### config.mk
export PLATFORM = ihp-sg13g2
export DESIGN_NAME = phase_seq_monitor
export DESIGN_NICKNAME = d
export VERILOG_FILES = /design/src/rtl/phase_seq_monitor.sv
export SDC_FILE = /design/constraint.sdc
export NUM_CORES = 1
export LEC_CHECK = 0
export ABC_CLOCK_PERIOD_IN_PS = 3750
export BUFFER_PORTS_ARGS = -buffer_cell sg13g2_buf_4
export CORE_ASPECT_RATIO = 1.4
export CORE_UTILIZATION = 45
export DETAILED_ROUTE_END_ITERATION = 10
export GPL_TIMING_DRIVEN = 0
export PLACE_DENSITY = 0.75
export SKIP_CTS_REPAIR_TIMING = 1
export SYNTH_ARGS = -nofsm -noshare
export SYNTH_HDL_FRONTEND = slang
export SYNTH_SLANG_ARGS = --single-unit
### constraint.sdc
create_clock -name clk -period 3.75 [get_ports clk]
set_input_delay 0.1875 -clock clk [delete_from_list [all_inputs] [get_ports clk]]
set_output_delay 0.1875 -clock clk [all_outputs]
set_load 0.02 [all_outputs]
### src/rtl/phase_seq_monitor.sv
// phase_seq_monitor: tracks a rotating one-hot phase, locks after LOCK_N advances and counts rotations.
// Define PHASE_MON_REV_EN to also accept and count reverse rotation.
module phase_seq_monitor #(
    parameter int CNT_W  = 8,
    parameter int LOCK_N = 2
) (
    input  logic             clk,
    input  logic             rst,
    input  logic [3:0]       phase_in,
    input  logic             clr_err,
    output logic [1:0]       phase_idx,
    output logic             phase_vld,
    output logic             locked,
    output logic [CNT_W-1:0] cycle_cnt,
    output logic             cycle_done,
    output logic             seq_err,
    output logic [1:0]       err_code,
    output logic             dir
);
    typedef enum logic [1:0] {SYNC, TRACK, LOCKED, FAULT} state_t;
    state_t state, state_nxt;
    logic [3:0] last, last_nxt;
    logic [2:0] good, good_nxt;
    logic [1:0] err_nxt;
    logic [CNT_W-1:0] cnt_nxt;
    logic done_nxt, zero, onehot, hold, fwd, adv, flip, wrap, down;
    assign zero   = phase_in == 4'd0;
    assign onehot = !zero && (phase_in & (phase_in - 4'd1)) == 4'd0;
    assign hold   = zero || phase_in == last;
    assign fwd    = phase_in == {last[2:0], last[3]};
`ifdef PHASE_MON_REV_EN
    logic rev, dir_nxt;
    assign rev     = phase_in == {last[0], last[3:1]};
    assign adv     = dir ? rev : fwd;
    assign flip    = dir ? fwd : rev;
    assign down    = dir;
    assign wrap    = dir ? last == 4'b0001 && phase_in == 4'b1000 : last == 4'b1000 && phase_in == 4'b0001;
    assign dir_nxt = state == TRACK && flip ? !dir : dir;
`else
    assign adv  = fwd;
    assign flip = 1'b0;
    assign down = 1'b0;
    assign wrap = last == 4'b1000 && phase_in == 4'b0001;
    assign dir  = 1'b0;
`endif
    always_comb begin
        state_nxt = state;
        last_nxt  = last;
        good_nxt  = good;
        err_nxt   = err_code;
        cnt_nxt   = cycle_cnt;
        done_nxt  = 1'b0;
        if (state == FAULT) begin
            state_nxt = clr_err ? SYNC : FAULT;
            err_nxt   = clr_err ? 2'b00 : err_code;
        end else if (!zero && !onehot) begin
            state_nxt = FAULT;
            err_nxt   = 2'b01;
        end else if (!hold) begin
            if (state == LOCKED) begin
                state_nxt = adv ? LOCKED : FAULT;
                err_nxt   = adv ? err_code : 2'b10;
                last_nxt  = adv ? phase_in : last;
                done_nxt  = wrap;
                cnt_nxt   = !wrap ? cycle_cnt : down ? cycle_cnt - CNT_W'(1) : cycle_cnt + CNT_W'(1);
            end else begin
                // an opposite-direction advance counts as the first step of the new direction
                last_nxt  = phase_in;
                good_nxt  = state == TRACK && adv ? good + 3'd1 : state == TRACK && flip ? 3'd1 : 3'd0;
                state_nxt = state == TRACK && good_nxt == 3'(LOCK_N) ? LOCKED : TRACK;
            end
        end
    end
    always_ff @(posedge clk) begin
        if (!rst) begin
            state      <= SYNC;
            last       <= '0;
            good       <= '0;
            phase_idx  <= '0;
            phase_vld  <= 1'b0;
            locked     <= 1'b0;
            cycle_cnt  <= '0;
            cycle_done <= 1'b0;
            seq_err    <= 1'b0;
            err_code   <= '0;
`ifdef PHASE_MON_REV_EN
            dir        <= 1'b0;
`endif
        end else begin
            state      <= state_nxt;
            last       <= last_nxt;
            good       <= good_nxt;
            phase_vld  <= onehot;
            locked     <= state_nxt == LOCKED;
            cycle_cnt  <= cnt_nxt;
            cycle_done <= done_nxt;
            seq_err    <= state_nxt == FAULT;
            err_code   <= err_nxt;
            if (onehot && state != FAULT)
                phase_idx <= {phase_in[3] | phase_in[2], phase_in[3] | phase_in[1]};
`ifdef PHASE_MON_REV_EN
            dir        <= dir_nxt;
`endif
        end
    end
endmodule

== Word-level counts from Yosys, hierarchy flattened ==
Index checks and enable logic that the tools add are counted.
Operators by class
  add/subtract/negate cells: 3
  equality and inequality tests: 15
  mux-type cells: 16
  bitwise logic cells: 8
  reductions and logical operators: 17
Operators by type and width (count)
  two-way mux 2 bit: 12
  AND reduction 4 bit: 3
  adder 8 x 1 -> 8 bit (second input constant): 1
  equality test 2 bit (second input constant): 4
  equality test 4 bit: 2
  zero test 4 bit: 2
  two-way mux 4 bit: 2
  logical AND 1 bit: 6
  != test 2 bit (second input constant): 3
  != test 3 x 1 -> 1 bit (second input constant): 2
  inverter 1 bit: 5
  AND reduction 5 bit: 1
  OR reduction 5 bit: 1
  AND 4 bit: 1
  equality test 4 x 1 -> 1 bit (second input constant): 1
  equality test 4 bit (second input constant): 1
  subtractor 4 x 1 -> 4 bit (second input constant): 1
  adder 3 x 1 -> 3 bit (second input constant): 1
  equality test 3 x 2 -> 1 bit (second input constant): 1
  two-way mux 3 bit: 1
  nonzero test 3 bit: 1
  equality test 2 x 1 -> 1 bit (second input constant): 1
  zero test 1 bit: 2
  OR 1 bit: 2
  2 further kinds: 2
Storage, ports and cells
  flip-flop bits (word level): 25
  bits of input ports: 7
  logic and storage cells: 69

== Longest topological paths before layout ==
Gate-level depths: netlist of the first run.
  depth in word-level cells: 11
  gate-level depth with buffers: 7
  depth with buffers taken out: 6

== Worst setup path after synthesis of the first run ==
OpenSTA, ideal clock, no wires.
  kind: input-to-reg
  start point: in phase_in[1]
  end point: reg cycle_cnt[7]
  arrival: 1139 ps
  required time: 3628 ps
  setup slack: 2489 ps
  stages on the path: 7
  cells stage by stage: buf_8 -> nor4_1 -> and4_1 -> and3_2 -> nand3_1 -> nor2_1 -> mux2_1
Between the ends
  longest elaborated chain between the ends: 8
Ends and longest elaborated chain
  start, declared: RTL line 9  | input logic [3:0] phase_in,
  subtractor 4 x 1 -> 4 bit: RTL line 28  | assign onehot = !zero && (phase_in & (phase_in - 4'd1)) == 4'd0;
  AND 4 bit: RTL line 28
  zero test 4 bit: RTL line 28
  logical AND 1 bit: RTL line 28
  zero test 1 bit: RTL line 56  | end else if (!zero && !onehot) begin
  logical AND 1 bit: RTL line 56
  inverter 1 bit (no line)
  AND reduction 5 bit (no line) *
  end signal, assigned: RTL line 95  | cycle_cnt <= cnt_nxt;
  end, declared: RTL line 14  | output logic [CNT_W-1:0] cycle_cnt,
Mark *: on every way between the ends. The rest lies on a longest branch, timed or not.
A chain may end at the register's enable or synchronous reset.

== Final worst setup path of the first run ==
  start point: reg last[2]
  end point: reg good[2]
Between the ends
  longest elaborated chain between the ends: 4
Ends and longest elaborated chain
  start, declared: RTL line 22  | logic [3:0] last, last_nxt;
  start signal, assigned: RTL line 91  | last <= last_nxt;
  equality test 4 bit: RTL line 29  | assign hold = zero || phase_in == last;
  logical OR 1 bit: RTL line 29
  inverter 1 bit (no line)
  AND reduction 4 bit (no line)
  end signal, assigned: RTL line 92  | good <= good_nxt;
  end, declared: RTL line 23  | logic [2:0] good, good_nxt;
Several ways; a longest one is shown, not always the timed one.

==> results of run 1 <==
==> critical path, cell delays in order (launching register included) <==
cell and delay, ns:
dfrbpq_1 0.24, xnor2_1 0.11, nand4_1 0.29, nor3_1 0.30, nand4_1 0.16, or3_1 0.15, a21oi_1 0.06
==> placed cells by master (no fill, tap or decap), drive strengths merged <==
| cell | instances |
|---|---|
| a21o | 1 |
| a21oi | 5 |
| a221oi | 3 |
| a22oi | 4 |
| and2 | 12 |
| and3 | 1 |
| and4 | 1 |
| buf | 40 |
| dfrbpq | 25 |
| inv | 8 |
| mux2 | 6 |
| nand2 | 17 |
| nand2b | 2 |
| nand3 | 5 |
| nand3b | 1 |
| nand4 | 3 |
| nor2 | 18 |
| nor2b | 7 |
| nor3 | 8 |
| nor4 | 5 |
| o21ai | 5 |
| or2 | 4 |
| or3 | 1 |
| or4 | 1 |
| tiehi | 25 |
| tielo | 1 |
| xnor2 | 9 |
| xor2 | 10 |
==> layout make-up <==
| class | instances | area [µm²] |
|---|---|---|
| inverter | 5 | 27.2 |
| buffer | 7 | 116 |
| clock inverter | 3 | 16.3 |
| timing repair buffer | 28 | 363 |
| multi-input combinational | 129 | 1340 |
| sequential | 25 | 1220 |
| tie | 26 | 189 |
| fill | 332 | 2330 |
| clock buffer | 5 | 72.6 |
==> layer usage <==
layer | global-route usage [%] | vias up
Metal5 | 0 | -
Metal4 | 0 | 0
Metal3 | 6.99 | 24
Metal2 | 15.6 | 540
Metal1 | - | 682
==> power groups by stage <==
stage / registers [mW] / clock network (mW) / logic, mW
after global routing: 0.378 / 0.127 / 0.0777
after floorplan: 0.385 / 0 / 0.0451
final: 0.378 / 0.114 / 0.0698
after CTS: 0.378 / 0.117 / 0.0697
after detailed placement: 0.383 / 0 / 0.0693
after global placement: 0.383 / 0 / 0.0675
==> registers in the layout, summed over array words and instances (netlist names) <==
| signal | count |
|---|---|
| locked | 1 |
| err_code | 2 |
| state | 2 |
| last | 4 |
| phase_vld | 1 |
| cycle_cnt | 8 |
| good | 3 |
| seq_err | 1 |
| phase_idx | 2 |
| cycle_done | 1 |
==> worst max path at each step <==
stage	end	slack, ns	cells past startpoint
CTS	last[2]	2.31	6
global route	good[2]	2.17	6
floorplan	cycle_cnt[7]	2.49	7
finish	good[2]	2.32	6
global placement	last[2]	2.28	7
detailed placement	cycle_cnt[7]	2.12	9
==> kinds of logic after synthesis <==
kind of cell / count (synthesis) / synth area share (%)
AND/OR/NAND/NOR: 86 / 28.0
AO/OA/AOI/OAI: 18 / 7.00
multiplexers: 6 / 4.00
buffers and inverters: 12 / 5.27
flip-flops: 25 / 45.0
XOR/XNOR: 19 / 10.1
other: 2 / 0.534
==> metrics by stage <==
step,std cells,instance area (µm²),setup slack (ns)
finish,228,3350,2.32
global route,228,3350,2.17
CTS,228,3350,2.31
detailed placement,220,3260,2.12
global placement,214,3210,2.28
floorplan,192,2890,2.49
==> metrics.md, run 1 <==
| Metric | Value |
|---|---|
| Synth top area share | `45.0%` |
| RSZ-0062 raised after global routing | `no` |
| Top metal layer carrying routed signals | `Metal4` |
| Total overflow reported by the global router | `0` |
| Via density per instance | `5.46` |
| Timing startpoint of the critical path | `last[2]` |
| Layout net count | `approximately 230` |
| Reg2Reg Launch Point | `last[2]` |
| Die ar. | `roughly 0.013 mm²` |
| Residual antenna-violating net count after detailed routing | `0` |
| Total wirelength of the detailed-routed design | `4460 µm` |
| Max-Cap Viols | `0` |
| Max-slew violations | `0` |
| Number of global-route vias before repair | `about 1200` |
| Post-synthesis area per instance | `16.2 µm²` |
| Count of buffers from port buffering | `22` |
| Count of standard-cell rows | `23` |
| Post-Syn Area | `approximately 0.0027 mm²` |
| Cells after Synth | `roughly 170` |
| Commonest register cell after synthesis | `dfrbpq_1` |
| Data arrival time of the critical path | `around 1.5 ns` |
| Length of the first detailed-routing pass in iterations | `4` |
| Worst hold slack across all endpoints | `0.183 ns` |
| Clock period minus final worst setup slack | `1.43 ns` |
| Max-fanout violation count | `0` |
| Number of endpoints with negative hold slack in the final report | `0` |
| Netlist cell types | `31` |
| Type of element capturing the critical path | `register` |
| Metal4 Routed Length | `143 µm` |
| Fmax achieved | `0.698 GHz` |
| Sequential share of power | `67.3%` |
| Terminus of the critical flop-to-flop path | `good[2]` |
| CTS H-Tree Depth | `2` |
| Overall fraction of global-route tracks in use | `5.42%` |
| Core area | `0.00568 mm²` |
| Sequential fraction of the synthesis area | `between 40% and 50%` |
| Die width | `101 µm` |
| N_diodes | `0` |
| Register bit count reported by yosys | `25` |
| Worst skew pair latency | `0.20 ns` |
| Cell depth of the worst flop-to-flop path | `6` |
| Cell types occupying the most area after synthesis | `dfrbpq_1 (45%), xor2_1 (5.3%), nor2_1 (4.8%)` |
| Clock tree sinks | `25` |
| Area Overhead vs Synth | `23.0%` |
| Ratio of cells with drive above 1 in the final layout | `14.9%` |
| Routed Metal2 length | `2710 µm` |
| Initial drt markers | `70` |
| Initial core utilization | `between 40% and 50%` |
| Buffer levels on the longest clock path | `2` |
| Critical path start-end classification | `reg -> reg` |
| Most frequently used cell type in the post-synthesis netlist | `dfrbpq_1` |
| Internal power component | `457 µW` |
| Tap cell instance count | `0` |
| Fraction of power spent switching nets | `18.6%` |
| Class of the tightest hold or removal check | `in -> reg` |
| Initial antenna violation count | `0` |
| Final total power | `561 µW` |
| Clock transition at the registers of the reported paths | `approximately 0.05 ns` |
| Layout Skew | `0.00415 ns` |
| Max rail drop VDD | `between 1500 and 2000 µV` |
| Hold Path Cell Cnt | `3` |
| Routed length per instance | `19.6 µm` |
| Launching element type of the critical path | `register` |
| Metal3 wire len | `1610 µm` |
| End point of the most critical hold path | `cycle_cnt[6]` |
| Leakage Power | `158 nW` |
| Global-route wire length before repair | `7470 µm` |
| CTS tree | `done` |
| Synth top cells by count | `dfrbpq_1 (25), nor2_1 (18), nand2_1 (17)` |
| Status | `finished, final reports clean` |
| Clock Root Buffer | `buf_4` |
| Net switching component of the power | `104 µW` |
| Part of the total power dissipated in combinational logic | `between 10% and 20%` |
| Share of the clock period used by the worst path after layout | `roughly two fifths` |
| Vias post-DR | `1246` |
| Aggregate negative setup slack | `0 ns` |
| Power density over the cells | `between 150 and 200 mW/mm²` |
| WP data required | `3.82 ns` |
| Rel. slew slack | `88.5%` |
| Worst R2R Setup Slack | `2.32 ns` |
| # setup viols final | `0` |
| Maximum fanout along the worst path | `6` |
| Routability congestion estimate | `0.460` |
| Synthesis Warnings | `1` |
| Overall die height | `127 µm` |
| Pin count of the biggest net entering global routing | `9` |
| Slew at the pin closest to its max-slew limit | `0.288 ns` |
| # IOs | `24` |
| Post-DP HPWL | `about 3500 µm` |
| Utilization of the core after routing | `59.0%` |
| Largest area contributor in the synthesized netlist | `dfrbpq_1` |
| Total clock buffers created by CTS | `5` |
| Share of total power in the clock network | `20.2%` |
| Worst min-delay path startpoint | `rst` |
| Number of remaining DRC errors | `0` |
Power figures use the tool's default switching activity.
==> run 2: changes to the inputs <==
--- a/config.mk
+++ b/config.mk
@@ -5,13 +5,13 @@
 export SDC_FILE = /design/constraint.sdc
 export NUM_CORES = 1
 export LEC_CHECK = 0
-export ABC_CLOCK_PERIOD_IN_PS = 3750
+export ABC_CLOCK_PERIOD_IN_PS = 1100
 export BUFFER_PORTS_ARGS = -buffer_cell sg13g2_buf_4
 export CORE_ASPECT_RATIO = 1.4
 export CORE_UTILIZATION = 45
 export DETAILED_ROUTE_END_ITERATION = 10
 export GPL_TIMING_DRIVEN = 0
-export PLACE_DENSITY = 0.75
+export PLACE_DENSITY = 0.78
 export SKIP_CTS_REPAIR_TIMING = 1
 export SYNTH_ARGS = -nofsm -noshare
 export SYNTH_HDL_FRONTEND = slang
==> constraint.sdc (replaced) <==
create_clock -name clk -period 1.1 [get_ports clk]
set_input_delay 0.055 -clock clk [delete_from_list [all_inputs] [get_ports clk]]
set_output_delay 0.055 -clock clk [all_outputs]
set_load 0.02 [all_outputs]
==> run 2 against run 1 <==
- the flow now finishes with violations (negative setup slack)
- sequential share of layout area fell by 2.1 points
- count of clock-buffer cells in the layout unchanged
- first-iteration DRC count is 110% higher
- global-route usage down 0.067 points
- power grew to 3.5 times the previous value
- die area unchanged
- worst setup slack worse by 2.5 ns
- critical path type unchanged
- critical endpoint unchanged
- largest power group unchanged
==> metrics.md, run 2 (same netlist as run 1, synthesis figures left out) <==
| Metric | Value |
|---|---|
| Max rail drop VDD | `6340 µV (was 1960 µV)` |
| Share of total power in the clock network | `19.4% (was 20.2%)` |
| CTS tree | `done (unchanged)` |
| Utilization of the core after routing | `62.9% (was 59.0%)` |
| Share of the clock period used by the worst path after layout | `119% (was 38.2%)` |
| Overall fraction of global-route tracks in use | `5.36% (was 5.42%)` |
| Total overflow reported by the global router | `0 (unchanged)` |
| WP data required | `1.17 ns (was 3.82 ns)` |
| Initial drt markers | `146 (was 70)` |
| Part of the total power dissipated in combinational logic | `13.9% (was 12.4%)` |
| Count of buffers from port buffering | `22 (unchanged)` |
| Max-slew violations | `0 (unchanged)` |
| Max-fanout violation count | `0 (unchanged)` |
| Commonest cells after routing, fill and taps aside | `buf_4 (29), tiehi (25), buf_1 (24) (was buf_4 (27), dfrbpq_1 (25), tiehi (25))` |
| Flip-flop count of the largest register after layout | `8 (unchanged)` |
| Die ar. | `0.0128 mm² (unchanged)` |
| Timing startpoint of the critical path | `last[2] (unchanged)` |
| Power density over the cells | `543 mW/mm² (was 168 mW/mm²)` |
| Data arrival time of the critical path | `1.38 ns (was 1.50 ns)` |
| Layout Skew | `0.00740 ns (was 0.00415 ns)` |
| Rel. slew slack | `91.4% (was 88.5%)` |
| Pin count of the biggest net entering global routing | `9 (unchanged)` |
| Fmax achieved | `0.763 GHz (was 0.698 GHz)` |
| Clock period minus final worst setup slack | `1.31 ns (was 1.43 ns)` |
| Sequential share of power | `66.7% (was 67.3%)` |
| Number of filler cells placed in the layout | `317 (was 332)` |
| Internal power component | `1.58 mW (was 457 µW)` |
| Residual antenna-violating net count after detailed routing | `0 (unchanged)` |
| Ratio of cells with drive above 1 in the final layout | `22.0% (was 14.9%)` |
| Worst skew pair latency | `0.20 ns (about the same)` |
| Reg2Reg Launch Point | `last[2] (unchanged)` |
| Class of the tightest hold or removal check | `in -> reg (unchanged)` |
| Clock transition at the registers of the reported paths | `0.05 ns (about the same)` |
| Routability congestion estimate | `0.454 (was 0.460)` |
| Multi-input logic area | `0.00141 mm² (was 0.00134 mm²)` |
| Clock Root Buffer | `buf_4 (unchanged)` |
| Chain of cells forming the critical path | `xnor2_1, nand4_1, buf_4, buf_1, nor3_2, nand4_1, or3_1, a21oi_1 (was xnor2_1, nand4_1, nor3_1, nand4_1, or3_1, a21oi_1)` |
| # IOs | `24 (unchanged)` |
| Number of remaining DRC errors | `0 (unchanged)` |
| N_diodes | `0 (unchanged)` |
| Worst min-delay path startpoint | `rst (unchanged)` |
| Largest regs | `cycle_cnt: 8 flops, last: 4 flops, good: 3 flops (unchanged)` |
| # setup viols final | `16 (was 0)` |
| Count of standard-cell rows | `23 (unchanged)` |
| Core area | `0.00568 mm² (unchanged)` |
| Max-Cap Viols | `0 (unchanged)` |
| Die width | `101 µm (unchanged)` |
| Setup slack after layout | `-0.211 ns (was 2.32 ns)` |
| Initial core utilization | `47.9% (unchanged)` |
| Crit path top cell by count | `nand4_1 (unchanged)` |
| RSZ-0062 raised after global routing | `yes (was no)` |
| Largest delay share family, worst path | `simple AND/OR/NAND/NOR gates (unchanged)` |
| Largest reg by FF count | `cycle_cnt (unchanged)` |
| Critical path's slowest cell | `dfrbpq_2 (was nor3_1)` |
| Crit path largest cell delay | `0.22 ns (was 0.30 ns)` |
| Clock tree sinks | `25 (unchanged)` |
| Slew at the pin closest to its max-slew limit | `0.216 ns (was 0.288 ns)` |
| Most frequent standard cell in the layout excluding fill and tap cells | `buf_4 (unchanged)` |
| Global-route wire length before repair | `7290 µm (was 7470 µm)` |
| Number of endpoints with negative hold slack in the final report | `0 (unchanged)` |
| Routed length per instance | `19.7 µm (was 19.6 µm)` |
| Area Overhead vs Synth | `31.3% (was 23.0%)` |
| Via density per instance | `5.31 (was 5.46)` |
| CTS H-Tree Depth | `2 (unchanged)` |
| Tap cell instance count | `0 (unchanged)` |
| Maximum fanout along the worst path | `5 (was 6)` |
| Buffer levels on the longest clock path | `2 (unchanged)` |
| Total clock buffers created by CTS | `5 (unchanged)` |
| Vias post-DR | `1307 (was 1246)` |
| Fraction of power spent switching nets | `18.6% (about the same)` |
| Total wirelength of the detailed-routed design | `4860 µm (was 4460 µm)` |
| Post-DP HPWL | `3480 µm (was 3530 µm)` |
| Layout net count | `252 (was 234)` |
| Count of buffer and inverter cells on the critical path | `2 (was 0)` |
| Length of the first detailed-routing pass in iterations | `4 (unchanged)` |
| Leakage Power | `147 nW (was 158 nW)` |
| Initial antenna violation count | `0 (unchanged)` |
| Critical path start-end classification | `reg -> reg (unchanged)` |
| Status | `finished with violations (was finished, final reports clean)` |
| Type of element capturing the critical path | `register (unchanged)` |
| Net switching component of the power | `361 µW (was 104 µW)` |
| Violations in the final reports | `negative setup slack` |
| Worst hold slack across all endpoints | `0.0549 ns (was 0.183 ns)` |
| Final total power | `1.94 mW (was 561 µW)` |
| Overall die height | `127 µm (unchanged)` |
| Launching element type of the critical path | `register (unchanged)` |
| Storage cell area | `0.00123 mm² (was 0.00122 mm²)` |
| Number of global-route vias before repair | `1191 (was 1246)` |
## run 2: cell count changes in the layout (fill, tap and decap cells not counted), sizes merged
cell,before,now
buf,40,58
## run 2: power groups by stage
stage                     Combinational, mW  Sequential, mW  Clock [mW]
after global routing                  0.296            1.30       0.429
after global placement                0.231            1.31           0
final                                 0.269            1.29       0.377
after CTS                             0.239            1.29       0.395
after detailed placement              0.237            1.31           0
after floorplan                       0.155            1.31           0
## run 2: layout make-up
type                    count  area share [%]
repair buffers             46            14.3
tie cells                  26            5.28
clock buffers               5            2.03
flip-flops and latches     25            34.6
inverters                   5           0.762
clock inverters             3           0.457
plain buffers               7            3.25
multi-input cells         129            39.4
## run 2: routing by layer
layer	track usage (%)	routed length, µm	up-vias
Metal1	-	-	721
Metal2	15.1	3000	551
Metal3	7.14	1660	35
Metal4	0	198	0
Metal5	0	0	-
## run 2: final timing paths
kind | to | slack, ns | cells past startpoint
worst min register to register | phase_idx[1] | 0.30 | 2
worst min-delay path | cycle_cnt[6] | 0.05 | 3
worst max-delay path | good[2] | -0.21 | 8
worst max register to register | good[2] | -0.21 | 8
## run 2: worst reg2reg max path: stages, from the launching register on
cell	delay, ns
dfrbpq_2	0.22
xnor2_1	0.10
nand4_1	0.14
buf_4	0.12
buf_1	0.07
nor3_2	0.14
nand4_1	0.16
or3_1	0.17
a21oi_1	0.06
## run 2: stage by stage
| step | area [µm²] | setup TNS [ns] | worst slack [ns] | std cells |
|---|---|---|---|---|
| after global placement | 3220 | -2.77 | -0.268 | 214 |
| after floorplan | 2900 | -0.653 | -0.0993 | 192 |
| after detailed placement | 3270 | -4.44 | -0.391 | 220 |
| after global routing | 3570 | -2.93 | -0.287 | 246 |
| after CTS | 3360 | -3.30 | -0.304 | 228 |
| final | 3570 | -1.64 | -0.211 | 246 |
==> run 3: changes to the inputs <==
--- a/config.mk
+++ b/config.mk
@@ -9,8 +9,10 @@
 export BUFFER_PORTS_ARGS = -buffer_cell sg13g2_buf_4
 export CORE_ASPECT_RATIO = 1.4
 export CORE_UTILIZATION = 45
+export CTS_BUF_LIST = sg13g2_buf_16
 export DETAILED_ROUTE_END_ITERATION = 10
 export GPL_TIMING_DRIVEN = 0
+export MAX_ROUTING_LAYER = Metal4
 export PLACE_DENSITY = 0.78
 export SKIP_CTS_REPAIR_TIMING = 1
 export SYNTH_ARGS = -nofsm -noshare
==> run 3 against run 2 <==
- the flow still finishes with violations (negative setup slack)
- worst hold slack improved by 0.059 ns
- power rose by 30%
- clock skew is 0.0053 ns lower
- clock power up 150%
- die area stayed put
- first-iteration DRC count is 68% lower
- combinational power grew 4%
- sequential share of layout area down 1.8 points
- wire length is 3.6% higher
- critical path depth did not move
- critical endpoint unchanged
- largest cell class unchanged
==> metrics.md, run 3 (same netlist as run 1, synthesis figures left out) <==
| Metric | Value |
|---|---|
| Status | `finished with violations (unchanged)` |
| Violations in the final reports | `negative setup slack (unchanged)` |
| Core area | `0.00568 mm² (unchanged)` |
| Die ar. | `0.0128 mm² (unchanged)` |
| Routed length per instance | `20.3 µm (was 19.7 µm)` |
| Worst hold slack across all endpoints | `0.114 ns (was 0.0549 ns)` |
| Max rail drop VDD | `9350 µV (was 6340 µV)` |
| Slew at the pin closest to its max-slew limit | `0.209 ns (was 0.216 ns)` |
| Ratio of cells with drive above 1 in the final layout | `25.0% (was 22.0%)` |
| Power density over the cells | `670 mW/mm² (was 543 mW/mm²)` |
| Global-route wire length before repair | `7340 µm (was 7290 µm)` |
| Layout net count | `254 (was 252)` |
| CTS H-Tree Depth | `2 (unchanged)` |
| Critical path start-end classification | `reg -> reg (unchanged)` |
| Clock tree sinks | `25 (unchanged)` |
| Buffer levels on the longest clock path | `2 (unchanged)` |
| Aggregate negative setup slack | `-1.40 ns (was -1.64 ns)` |
| Max-fanout violation count | `0 (unchanged)` |
| Largest reg by FF count | `cycle_cnt (unchanged)` |
| Clock transition at the registers of the reported paths | `0.02 ns (was 0.05 ns)` |
| WP data required | `1.11 ns (was 1.17 ns)` |
| Layout Skew | `0.00211 ns (was 0.00740 ns)` |
| Routability congestion estimate | `0.559 (was 0.454)` |
| Total wirelength of the detailed-routed design | `5030 µm (was 4860 µm)` |
| Post-DP Area | `0.00327 mm² (unchanged)` |
| N_diodes | `0 (unchanged)` |
| Number of global-route vias before repair | `1203 (was 1191)` |
| Area Overhead vs Synth | `38.4% (was 31.3%)` |
| Pre-CTS worst setup slack | `-0.391 ns (unchanged)` |
| Overall fraction of global-route tracks in use | `7.46% (was 5.36%)` |
| Rel. slew slack | `91.7% (was 91.4%)` |
| Length of the first detailed-routing pass in iterations | `4 (unchanged)` |
| Pin count of the biggest net entering global routing | `9 (unchanged)` |
| Largest regs | `cycle_cnt: 8 flops, last: 4 flops, good: 3 flops (unchanged)` |
| # IOs | `24 (unchanged)` |
| Clock period minus final worst setup slack | `1.25 ns (was 1.31 ns)` |
| Fmax achieved | `0.797 GHz (was 0.763 GHz)` |
| Via density per instance | `5.24 (was 5.31)` |
| Vias post-DR | `1300 (was 1307)` |
| Max-Cap Viols | `0 (unchanged)` |
| Overall die height | `127 µm (unchanged)` |
| Flip-flop count of the largest register after layout | `8 (unchanged)` |
| Initial drt markers | `46 (was 146)` |
| Commonest cells after routing, fill and taps aside | `tiehi (25), buf_4 (25), buf_1 (20), dfrbpq_1 (20), nor2_1 (16) (was buf_4 (29), tiehi (25), buf_1 (24))` |
| Setup slack after layout | `-0.154 ns (was -0.211 ns)` |
| Tap cell instance count | `0 (unchanged)` |
| Post-DP HPWL | `3480 µm (unchanged)` |
| Final cell area excluding filler cells | `0.00376 mm² (was 0.00357 mm²)` |
| Total clock buffers created by CTS | `5 (unchanged)` |
| Worst skew pair latency | `0.13 ns (was 0.20 ns)` |
| Number of remaining DRC errors | `0 (unchanged)` |
| Number of endpoints with negative hold slack in the final report | `0 (unchanged)` |
| Number of filler cells placed in the layout | `294 (was 317)` |
| Final total power | `2.52 mW (was 1.94 mW)` |
| Max-slew violations | `0 (unchanged)` |
| Count of buffers from port buffering | `22 (unchanged)` |
| Share of the clock period used by the worst path after layout | `114% (was 119%)` |
| Residual antenna-violating net count after detailed routing | `0 (unchanged)` |
| Class of the tightest hold or removal check | `in -> reg (unchanged)` |
| Die width | `101 µm (unchanged)` |
| RSZ-0062 raised after global routing | `yes (unchanged)` |
| Data arrival time of the critical path | `1.26 ns (was 1.38 ns)` |
| # setup viols final | `16 (unchanged)` |
| Maximum fanout along the worst path | `5 (unchanged)` |
| CTS tree | `done (unchanged)` |
| Clock Root Buffer | `buf_16 (was buf_4)` |
| Count of standard-cell rows | `23 (unchanged)` |
| Type of element capturing the critical path | `register (unchanged)` |
| Leakage Power | `142 nW (was 147 nW)` |
| Launching element type of the critical path | `register (unchanged)` |
| Initial core utilization | `47.9% (unchanged)` |
| Initial antenna violation count | `0 (unchanged)` |
| Total overflow reported by the global router | `0 (unchanged)` |
==> run 3: per-layer routing <==
layer   wire length, µm  GRT usage, %  vias to the layer above
Metal4              155             0                        0
Metal1                -             -                      724
Metal2             3180          15.3                      559
Metal5                0             -                        -
Metal3             1700          7.17                       17
==> run 3: final timing paths <==
kind / from / to / slack [ns] / depth (start not counted)
max: last[0] / good[2] / -0.15 / 8
min: rst / cycle_cnt[6] / 0.11 / 3
max reg2reg: last[0] / good[2] / -0.15 / 8
min reg2reg: phase_idx[1] / phase_idx[1] / 0.29 / 2
==> run 3: through the flow <==
stage          utilization, %  cells
2_1_floorplan               -    192
3_3_place_gp             56.8    214
3_5_place_dp             57.6    220
4_1_cts                  61.9    228
5_1_grt                  66.3    248
6_report                 66.3    248
==> run 3: area by class of cell <==
cell class	count	area (µm²)	area share, %
plain buffers	7	116	3.09
clock buffers	5	227	6.03
flip-flops and latches	25	1230	32.8
repair buffers	48	541	14.4
inverters	5	27.2	0.723
tie cells	26	189	5.01
multi-input cells	129	1410	37.6
clock inverters	3	16.3	0.434
==> run 3: where the power goes <==
group	internal [mW]	switching, mW
Combinational	0.135	0.144
Clock	0.670	0.270
Sequential	1.28	0.0204
Total	2.09	0.435
==> run 3: worst max-delay path: stages (launching register included) <==
cell and delay, ns:
dfrbpq_2 0.21, xnor2_1 0.11, nand4_1 0.13, buf_4 0.12, buf_1 0.07, nor3_2 0.14, nand4_1 0.13, or3_1 0.16
a21oi_1 0.06
